$ cat config.mk
export PLATFORM = ihp-sg13g2
export DESIGN_NAME = chunked_adder_ctrl
export DESIGN_NICKNAME = d
export VERILOG_FILES = /design/src/rtl/chunked_adder_ctrl.sv
export SDC_FILE = /design/constraint.sdc
export NUM_CORES = 1
export LEC_CHECK = 0
export BUFFER_PORTS_ARGS = -buffer_cell sg13g2_buf_2
export CAP_MARGIN = 20
export CORE_ASPECT_RATIO = 1.75
export CORE_MARGIN = 20
export CORE_UTILIZATION = 56
export CTS_BUF_LIST = sg13g2_buf_8
export DETAILED_ROUTE_END_ITERATION = 8
export PLACE_DENSITY_LB_ADDON = 0.12
export SYNTH_ARGS = -nofsm -noshare
export SYNTH_HDL_FRONTEND = slang
export SYNTH_SLANG_ARGS = --single-unit
$ cat constraint.sdc
create_clock -name clk -period 1.5 [get_ports clk]
set_input_delay 0.45 -clock clk [delete_from_list [all_inputs] [get_ports clk]]
set_output_delay 0.45 -clock clk [all_outputs]
set_load 0.02 [all_outputs]
$ cat src/rtl/chunked_adder_ctrl.sv
// chunked_adder_ctrl: wide add sequenced over one CHUNK_W-bit ripple slice, LSB chunk first,
// with a registered carry between chunks and valid/ready handshakes on both sides.
module chunked_adder_ctrl #(
    parameter int OP_W    = 16,
    parameter int CHUNK_W = 4
) (
    input  logic            clk,
    input  logic            rst_n,
    input  logic            in_valid,
    output logic            in_ready,
    input  logic [OP_W-1:0] in1,
    input  logic [OP_W-1:0] in2,
    input  logic            Cin,
    output logic            out_valid,
    input  logic            out_ready,
    output logic [OP_W-1:0] Sum,
    output logic            Cout,
    output logic            busy
);
    localparam int N     = OP_W / CHUNK_W;
    localparam int IDX_W = (N > 1) ? $clog2(N) : 1;

    generate
        if (CHUNK_W < 1 || (OP_W % CHUNK_W) != 0) begin : g_bad_params
            $error("chunked_adder_ctrl: OP_W must be a positive multiple of CHUNK_W");
        end
    endgenerate

    typedef enum logic [1:0] {IDLE, RUN, DONE} state_t;

    state_t             state_q, state_d;
    logic [OP_W-1:0]    a_q, a_d, b_q, b_d, sum_q, sum_d;
    logic               carry_q, carry_d, cout_q, cout_d;
    logic [IDX_W-1:0]   idx_q, idx_d;
    logic [CHUNK_W:0]   chunk_sum;
    int                 base;

    assign base      = int'(idx_q) * CHUNK_W;
    assign chunk_sum = {1'b0, a_q[base +: CHUNK_W]} + {1'b0, b_q[base +: CHUNK_W]}
                     + (CHUNK_W+1)'(carry_q);

    always_comb begin
        state_d = state_q;
        a_d     = a_q;
        b_d     = b_q;
        sum_d   = sum_q;
        carry_d = carry_q;
        cout_d  = cout_q;
        idx_d   = idx_q;
        case (state_q)
            IDLE: if (in_valid) begin
                state_d = RUN;
                a_d     = in1;
                b_d     = in2;
                carry_d = Cin;
                idx_d   = '0;
            end
            RUN: begin
                sum_d[base +: CHUNK_W] = chunk_sum[CHUNK_W-1:0];
                carry_d = chunk_sum[CHUNK_W];
                idx_d   = idx_q + IDX_W'(1);
                if (idx_q == IDX_W'(N-1)) begin
                    cout_d  = chunk_sum[CHUNK_W];
                    state_d = DONE;
                end
            end
            DONE:    state_d = out_ready ? IDLE : DONE;
            default: state_d = IDLE;
        endcase
    end

    always_ff @(posedge clk or negedge rst_n) begin
        if (!rst_n) begin
            state_q <= IDLE;
            a_q     <= '0;
            b_q     <= '0;
            sum_q   <= '0;
            carry_q <= 1'b0;
            cout_q  <= 1'b0;
            idx_q   <= '0;
        end else begin
            state_q <= state_d;
            a_q     <= a_d;
            b_q     <= b_d;
            sum_q   <= sum_d;
            carry_q <= carry_d;
            cout_q  <= cout_d;
            idx_q   <= idx_d;
        end
    end

    assign in_ready  = (state_q == IDLE);
    assign out_valid = (state_q == DONE);
    assign busy      = (state_q != IDLE);
    assign Sum       = sum_q;
    assign Cout      = cout_q;
endmodule

==> flow_metrics.env, run 1 <==
export IMPL_min_period_ps=1370
export IMPL_cts_root_buf="buf_8"
export IMPL_hold_viol=0
export IMPL_cap_viol_max_count=0
export IMPL_grtUsageTotal_pct=6.32
export IMPL_routed_wirelength_mm=8.01
export IMPL_clock_skew_ps=2.20
export IMPL_cts_tree="done"
export IMPL_via_per_inst=5.91
export IMPL_tightest_slew_ps=312
export IMPL_core_area_um2=8160
export IMPL_htreeDepth=3
export IMPL_numClockSinks=54
export IMPL_cts_setup_buffers=0
export IMPL_start_util_pct=59.2
export IMPL_fin_crit_sh_pct=91.4
export IMPL_drtIter0Drc=109
export IMPL_drv_fanout=0
export IMPL_fmax_mhz=729
export IMPL_worstSetupStartpointType="flip-flop"
export IMPL_numCtsBuffers=9
export IMPL_crit_required_ps=1540
export IMPL_netlist_area_um2=4830
export IMPL_rsz0062_at_grt="false"
export IMPL_grt_pass1_wl_mm=12.1
export IMPL_setup_viol=0
export IMPL_syn_area_per_cell_um2=22.9
export IMPL_path_class="reg2reg"
export IMPL_clk_latency_ps=170
export IMPL_io_pins=57
export IMPL_hold_path_class="reg2reg"
export IMPL_die_w_um=110
export IMPL_syn_inst=211
export IMPL_cts_reportedPaths_clkPinSlew_ps=30
export IMPL_hpwlAfterDp_mm=6.68
export IMPL_wl_per_cell_um=27.1
export IMPL_grt_pass1_vias=1823
export IMPL_synth_yosys_seq_area_share_pct=54.8
export IMPL_setup_tns_final_ps=0
export IMPL_layout_drive_gt1_share_pct=27.5
export IMPL_critPathCaptureType="flip-flop"
export IMPL_syn_nets=248
export IMPL_arrival_ps=1410
export IMPL_grt_max_degree=9
export IMPL_max_slew_margin_pct=87.6
export IMPL_diodes=0
export IMPL_via_count=1744
export IMPL_die_h_um=163
export IMPL_yosys_cell_types_count=30
export IMPL_n_tap_cell=0
export IMPL_port_buffers=56
export IMPL_drc=0
export IMPL_ys_warn_count=1
export IMPL_globalplace_congestion=0.525
export IMPL_maxSlewViolCount=0
export IMPL_status="finished clean"
export IMPL_num_rows=31
export IMPL_antenna_found_initial=0
export IMPL_clockBufferDepth=2
export IMPL_critPathMaxFanout=8
export IMPL_ys_seq_elements=54
export IMPL_synthToLayoutAreaGrowth_pct=16.0
export IMPL_first_pass_iters=4
export IMPL_nets=332
export IMPL_dieArea_um2=17900
export IMPL_overflow=0
export IMPL_ant_nets=0
## what timing repair did
action	4_1_cts	5_1_grt
hold buffers	0	0
resized for setup	0	2
setup endpoints to repair	0	3
## cells in the final DEF (no fill, tap or decap), types with 2 or more instances in the layout
master and count:
or2_1 4, inv_1 7, mux2_1 40, nand3_1 8
or4_2 7, mux4_1 8, xor2_1 2, xnor2_1 6
nand2b_1 5, nor3_1 6, nor2_1 5, o21ai_1 11
or3_1 2, nor2b_1 2, buf_8 9, and2_1 3
buf_2 60, dfrbpq_1 53, buf_1 24, nand4_1 2
nand2_1 16, a22oi_1 2, a21oi_1 4, or4_1 3
## cell families after synthesis
kind of cell              count (synthesis)  share of synthesized area [%]
muxes                                    48                           21.3
DFF                                      54                           54.8
xor gates and xnor gates                  8                           2.40
AOI/OAI and AO/OA                        17                           3.27
and+or+nand+nor                          67                           13.8
buffers and inverters                    17                           4.40
## metrics by stage
stage          hold slack (ps)  worst slack [ps]  cells  util, %  instance area (um2)
3_5_place_dp               279              55.9    284     65.9                 5370
5_1_grt                    313              24.7    295     68.7                 5600
2_1_floorplan              299               260    211        -                 4830
6_report                   287               129    295     68.7                 5600
4_1_cts                    287              42.3    295     68.6                 5600
3_3_place_gp               280               108    284     65.9                 5370
## area by class of cell
| cell class | instances | area (um2) |
|---|---|---|
| Sequential cell | 54 | 2650 |
| Inverter | 5 | 27.2 |
| Clock buffer | 9 | 212 |
| Timing Repair Buffer | 85 | 733 |
| Clock inverter | 2 | 10.9 |
| Multi-Input combinational cell | 140 | 1970 |
| Fill cell | 385 | 2550 |
## synth_stat cells, drive strengths merged
| library cell | number | share of area [%] |
|---|---|---|
| nor2b | 2 | 0.38 |
| nand3 | 8 | 1.5 |
| nand2 | 16 | 2.4 |
| xor2 | 2 | 0.60 |
| o21ai | 11 | 2.1 |
| or4 | 10 | 3.3 |
| nand4 | 2 | 0.45 |
| a21oi | 4 | 0.75 |
| and2 | 3 | 0.56 |
| mux4 | 8 | 6.3 |
| nor2 | 6 | 0.98 |
| and3 | 1 | 0.26 |
| a22oi | 2 | 0.45 |
| buf | 12 | 3.8 |
| inv | 5 | 0.56 |
| xnor2 | 6 | 1.8 |
| nor4 | 2 | 0.68 |
| nor3 | 6 | 1.1 |
| dfrbpq | 54 | 55 |
| or2 | 4 | 0.75 |
| nand2b | 5 | 0.94 |
| or3 | 2 | 0.53 |
| mux2 | 40 | 15 |
## flip-flops by register name (all words and copies together) (netlist names)
name     count
a_q         16
carry_q      1
Cout         1
b_q         16
state_q      2
Sum         16
idx_q        2
## critical path, stage by stage, from the launching register on
cell and delay (ps):
dfrbpq_2 240, buf_1 130, mux4_1 290, nor2_2 140, or2_1 200, or4_2 140, nand4_1 100
## metal layers
metal   up-vias  global-route usage, %  wire, um
Metal5        -                      0         0
Metal4        0                      0       124
Metal2      741                   18.2      4980
Metal3       17                   8.45      2900
Metal1      986                      -         -
## worst paths after layout
check                          from      to  slack [ps]  cells past startpoint
max                        idx_q[0]  Sum[3]         130                      6
min                            Cout    Cout         290                      2
max reg2reg                idx_q[0]  Sum[3]         130                      6
min reg2reg                    Cout    Cout         290                      2
max in group asynchronous     rst_n  Sum[7]         640                      3
min in group asynchronous     rst_n  a_q[7]         510                      1
Power of run 1 is not shown: default switching activity piles up to over one toggle a cycle in this logic, so the estimate is an artifact.
==> run 2, diff against run 1 <==
--- a/config.mk
+++ b/config.mk
@@ -5,11 +5,12 @@
 export SDC_FILE = /design/constraint.sdc
 export NUM_CORES = 1
 export LEC_CHECK = 0
+export ABC_AREA = 1
 export BUFFER_PORTS_ARGS = -buffer_cell sg13g2_buf_2
 export CAP_MARGIN = 20
 export CORE_ASPECT_RATIO = 1.75
 export CORE_MARGIN = 20
-export CORE_UTILIZATION = 56
+export CORE_UTILIZATION = 55
 export CTS_BUF_LIST = sg13g2_buf_8
 export DETAILED_ROUTE_END_ITERATION = 8
 export PLACE_DENSITY_LB_ADDON = 0.12
==> run 2 against run 1 <==
Clock-buffer cell count did not move. Maximum frequency up 3.9%. Wire length is 5.8% lower. Critical path depth increased by 6. Sequential share of layout area up 2.7 points. Global-route usage barely moved. First-iteration DRC count is 38% lower. Via count shrank 0.75%. Worst hold slack better by 7.5 ps.
==> flow_metrics.env, run 2 <==
export IMPL_die_w_um=108
export IMPL_wl_metal3_mm=3.03
export IMPL_rsz0062_at_grt="false"
export IMPL_yosysMostFrequentCell="dfrbpq_1"
export IMPL_io_pins=57
export IMPL_hold_buffers=0
export IMPL_n_tap_cell=0
export IMPL_drc=0
export IMPL_multiInputGateArea_um2=1620
export IMPL_synth_yosys_seq_area_share_pct=59.4
export IMPL_first_pass_iters=4
export IMPL_yosysTopAreaCell="dfrbpq_1"
export IMPL_hpwlAfterDp_mm=6.26
export IMPL_hold_viol=0
export IMPL_clockBufferDepth=2
export IMPL_clk_latency_ps=170
export IMPL_fmax_mhz=758
export IMPL_start_util_pct=58.0
export IMPL_path_cells="inv_2, nor2_2, nand2_1, o21ai_1, nand2b_1, nor2_1, o21ai_1, nand2_1, nand2_1, nand2_2, nand2_2, a21oi_1"
export IMPL_regArea_um2=2650
export IMPL_die_h_um=159
export IMPL_nets=347
export IMPL_wl_metal2_mm=4.39
export IMPL_overflow=0
export IMPL_status="finished clean"
export IMPL_synth_simple_area_share_pct=14.5
export IMPL_cap_viol_max_count=0
export IMPL_critPathMaxFanout=8
export IMPL_diodes=0
export IMPL_fillCellCount=386
export IMPL_num_rows=30
export IMPL_hold_path_class="reg2reg"
export IMPL_core_area_um2=7670
export IMPL_critPathBufInv=1
export IMPL_path_class="reg2reg"
export IMPL_via_count=1731
export IMPL_crit_path_frequent_cell="nand2_1"
export IMPL_numClockSinks=54
export IMPL_routed_wirelength_mm=7.54
export IMPL_port_buffers=56
export IMPL_grt_pass1_wl_mm=11.8
export IMPL_numCtsBuffers=9
export IMPL_final_cells=310
export IMPL_cts_tree="done"
export IMPL_synth_top_cells_by_area="dfrbpq_1 (59%), mux2_1 (13%), nand2_1 (5.4%), nor2_1 (3.9%), a21oi_1 (3.5%)"
export IMPL_placed_cells=294
export IMPL_ys_warn_count=1
export IMPL_clock_skew_ps=2.99
export IMPL_synthXorXnorAreaFrac_pct=1.63
export IMPL_min_period_ps=1320
export IMPL_globalplace_congestion=0.529
export IMPL_yosysTopAreaCellShare_pct=59.4
export IMPL_hold_slack_ps=294
export IMPL_cts_reportedPaths_clkPinSlew_ps=30
export IMPL_worstSetupStartpointType="flip-flop"
export IMPL_max_slew_margin_pct=87.2
export IMPL_crit_family="simple AND/OR/NAND/NOR gates"
export IMPL_synthToLayoutAreaGrowth_pct=19.1
export IMPL_synth_common_cells="dfrbpq_1 (54), mux2_1 (33), nand2_1 (33)"
export IMPL_grt_max_degree=9
export IMPL_syn_inst=225
export IMPL_antenna_found_initial=0
export IMPL_ys_seq_elements=54
export IMPL_layout_common_cells="buf_2 (61), dfrbpq_1 (52), nand2_1 (33), mux2_1 (33), nor2_1 (24)"
export IMPL_drv_fanout=0
export IMPL_fin_crit_sh_pct=87.9
export IMPL_ant_nets=0
export IMPL_layout_drive_gt1_share_pct=28.1
export IMPL_drtIter0Drc=68
export IMPL_wl_per_cell_um=24.3
export IMPL_grt_pass1_vias=1823
export IMPL_crit_slowest_cell="dfrbpq_2"
export IMPL_setup_viol=0
export IMPL_via_per_inst=5.58
export IMPL_cpPeakStageDelay_ps=230
export IMPL_cts_root_buf="buf_8"
export IMPL_critPathCaptureType="flip-flop"
export IMPL_syn_nets=262
export IMPL_synth_comb_area_leader="simple AND/OR/NAND/NOR gates"
export IMPL_dr_wl_metal4_um=127
export IMPL_grtUsageTotal_pct=6.31
export IMPL_setup_tns_final_ps=0
export IMPL_syn_area_per_cell_um2=19.8
export IMPL_yosys_cell_types_count=23
export IMPL_tightest_slew_ps=322
export IMPL_maxSlewViolCount=0
export IMPL_synth_compound_gate_area_share_pct=6.72
export IMPL_synth_top_flop_cell="dfrbpq_1"
export IMPL_dieArea_um2=17200
export IMPL_final_common_cell="buf_2"
export IMPL_arrival_ps=1360
export IMPL_muxShareOfSynthArea_pct=13.4
export IMPL_netlist_area_um2=4450
export IMPL_crit_required_ps=1540
export IMPL_htreeDepth=3
[run 2: final timing paths]
check / from / endpoint / slack, ps / cells after the start
max: idx_q[1] / Sum[11] / 180 / 12
min: b_q[5] / b_q[5] / 290 / 2
max reg2reg: idx_q[1] / Sum[11] / 180 / 12
min reg2reg: b_q[5] / b_q[5] / 290 / 2
max in group asynchronous: rst_n / a_q[13] / 630 / 3
min in group asynchronous: rst_n / a_q[6] / 500 / 1
[run 2: what timing repair did]
item                       in CTS  in global routing
setup endpoints to repair       0                 10
gates resized for setup         0                  2
setup buffers                   0                  5
[run 2: cell type report]
class | count | area share, %
sequential | 54 | 49.9
timing repair buffer | 80 | 13.6
clock buffer | 9 | 4.00
multi-input combinational | 149 | 30.5
inverter | 16 | 1.78
clock inverter | 2 | 0.205
[run 2: cell families after synthesis]
logic type / Yosys count
AO/OA/AOI/OAI: 31
XOR/XNOR: 5
buffers and inverters: 22
flip-flops: 54
multiplexers: 33
AND/OR/NAND/NOR: 80
[run 2: worst register-to-register path: cells and delay by family, from the launching register on]
family / cells / stage delay (ps)
AND/OR/NAND/NOR: 8 / 620
flip-flops: 1 / 230
buffers and inverters: 1 / 70
AO/OA/AOI/OAI: 3 / 260
[run 2: metrics by stage]
step | cell area, um2 | worst slack (ps) | util, %
after floorplan | 4450 | 296 | -
after global placement | 5040 | 134 | 65.7
after detailed placement | 5040 | 72.5 | 65.7
after CTS | 5270 | 65.3 | 68.6
after global routing | 5310 | 9.79 | 69.1
final | 5310 | 181 | 69.1
[run 2: per-layer routing]
| metal | part of all wire, % | global-route usage [%] | up-vias |
|---|---|---|---|
| Metal2 | 58 | 17.5 | 739 |
| Metal4 | 1.7 | 0 | 0 |
| Metal3 | 40 | 8.91 | 23 |
| Metal5 | 0 | 0 | - |
| Metal1 | - | - | 969 |
Power of run 2 is left out for the same reason.
==> run 3, diff against run 2 <==
--- a/config.mk
+++ b/config.mk
@@ -7,8 +7,8 @@
 export LEC_CHECK = 0
 export ABC_AREA = 1
 export BUFFER_PORTS_ARGS = -buffer_cell sg13g2_buf_2
-export CAP_MARGIN = 20
-export CORE_ASPECT_RATIO = 1.75
+export CAP_MARGIN = 15
+export CORE_ASPECT_RATIO = 1.2
 export CORE_MARGIN = 20
 export CORE_UTILIZATION = 55
 export CTS_BUF_LIST = sg13g2_buf_8
==> run 3 against run 2 <==
First-iteration DRC count rose by 12%. Sequential cell count unchanged. Register-to-register slack got worse by 60 ps. Wire length rose by 3.0%. Critical path type unchanged. Critical endpoint is now Sum[6]. Largest cell class unchanged.
==> flow_metrics.env, run 3 (synthesis results as in run 2) <==
export IMPL_cap_viol_max_count=0
export IMPL_die_h_um=139
export IMPL_worstSetupStartpointType="flip-flop"
export IMPL_start_util_pct=57.8
export IMPL_max_slew_margin_pct=86.7
export IMPL_ff2ff_path_depth=9
export IMPL_multiInputGateArea_um2=1630
export IMPL_regToRegStartpoint="idx_q[1]"
export IMPL_port_buffers=56
export IMPL_via_per_inst=5.48
export IMPL_die_w_um=122
export IMPL_drc=0
export IMPL_routed_wirelength_mm=7.77
export IMPL_clock_skew_ps=2.30
export IMPL_min_period_ps=1370
export IMPL_hpwlAfterDp_mm=6.26
export IMPL_r2r_end="Sum[6]"
export IMPL_numClockSinks=54
export IMPL_overflow=0
export IMPL_cts_reportedPaths_clkPinSlew_ps=30
export IMPL_hold_buffers=0
export IMPL_diodes=0
export IMPL_crit_slowest_cell="dfrbpq_2"
export IMPL_arrival_ps=1430
export IMPL_drtIter0Drc=76
export IMPL_cpPeakStageDelay_ps=230
export IMPL_fin_util_pct=69.1
export IMPL_setup_viol=0
export IMPL_cts_root_buf="buf_8"
export IMPL_regArea_um2=2650
export IMPL_via_count=1721
export IMPL_layout_common_cells="buf_2 (64), dfrbpq_1 (52), mux2_1 (33)"
export IMPL_dieArea_um2=16900
export IMPL_status="finished clean"
export IMPL_n_tap_cell=0
export IMPL_final_common_cell="buf_2"
export IMPL_first_pass_iters=4
export IMPL_layout_drive_gt1_share_pct=29.3
export IMPL_cts_tree="done"
export IMPL_hold_path_class="reg2reg"
export IMPL_htreeDepth=3
export IMPL_numCtsBuffers=9
export IMPL_synthToLayoutAreaGrowth_pct=19.7
export IMPL_path_class="reg2reg"
export IMPL_nets=351
export IMPL_fin_crit_sh_pct=91.6
export IMPL_hold_viol=0
export IMPL_io_pins=57
export IMPL_crit_end="Sum[6]"
export IMPL_reg2reg_slack_ps=130
export IMPL_grt_pass1_wl_mm=12.1
export IMPL_critPathMaxFanout=8
export IMPL_crit_required_ps=1550
export IMPL_crit_path_frequent_cell="nor2_2"
export IMPL_maxSlewViolCount=0
export IMPL_path_cells="nor2_2, nand2_2, nand2_1, nor2_1, nor2_2, a21oi_2, o21ai_1, xor2_1, mux2_1"
export IMPL_core_area_um2=7710
export IMPL_clk_latency_ps=170
export IMPL_fillCellCount=352
export IMPL_globalplace_congestion=0.513
export IMPL_num_rows=25
export IMPL_grt_pass1_vias=1889
export IMPL_crit_start="idx_q[1]"
export IMPL_fmax_mhz=728
export IMPL_antenna_found_initial=0
export IMPL_grtUsageTotal_pct=6.63
export IMPL_clockBufferDepth=2
export IMPL_grt_max_degree=9
export IMPL_ant_nets=0
export IMPL_wl_per_cell_um=24.7
export IMPL_tightest_slew_ps=334
export IMPL_critPathCaptureType="flip-flop"
export IMPL_drv_fanout=0
## run 3: routing by layer
metal	track usage, %	vias up	wire [um]
Metal2	16.5	731	4350
Metal5	0	-	0
Metal3	10.6	18	3360
Metal1	-	972	-
Metal4	0	0	59
## run 3: worst min path at each step
| stage | startpoint | slack, ps | cells past startpoint | endpoint |
|---|---|---|---|---|
| detailed placement | a_q[5] | 290 | 2 | a_q[5] |
| global placement | b_q[5] | 280 | 2 | b_q[5] |
| finish | a_q[5] | 290 | 2 | a_q[5] |
| CTS | a_q[5] | 290 | 2 | a_q[5] |
| global route | Sum[1] | 320 | 2 | Sum[1] |
| floorplan | b_q[5] | 270 | 2 | b_q[5] |
## run 3: area by class of cell
class | count | share of cell area, %
Clock inverter | 2 | 0.204
Clock buffer | 9 | 3.98
Timing Repair Buffer | 84 | 13.8
Inverter | 16 | 1.77
Sequential cell | 54 | 49.7
Multi-Input combinational cell | 149 | 30.6
## run 3: what timing repair did
| item | 4_1_cts | 5_1_grt |
|---|---|---|
| setup buffers | 0 | 9 |
| setup endpoints to repair | 0 | 10 |
| gates resized for setup | 0 | 8 |
## run 3: per-stage QoR
stage | hold slack [ps] | instance area (um2) | instances | TNS [ps] | setup WS [ps]
6_report | 294 | 5330 | 314 | 0 | 126
5_1_grt | 318 | 5330 | 314 | -23.8 | -20.1
4_1_cts | 294 | 5240 | 305 | 0 | 36.4
3_5_place_dp | 286 | 5020 | 294 | 0 | 43.9
3_3_place_gp | 281 | 5010 | 293 | 0 | 134
2_1_floorplan | 266 | 4450 | 225 | 0 | 296
## run 3: critical path, delay by kind of cell (launching register included)
family | cells | cell delay [ps]
flip-flops | 1 | 230
multiplexers | 1 | 150
XOR/XNOR | 1 | 230
AND/OR/NAND/NOR | 5 | 420
AO/OA/AOI/OAI | 2 | 220
Power of run 3 is left out for the same reason.
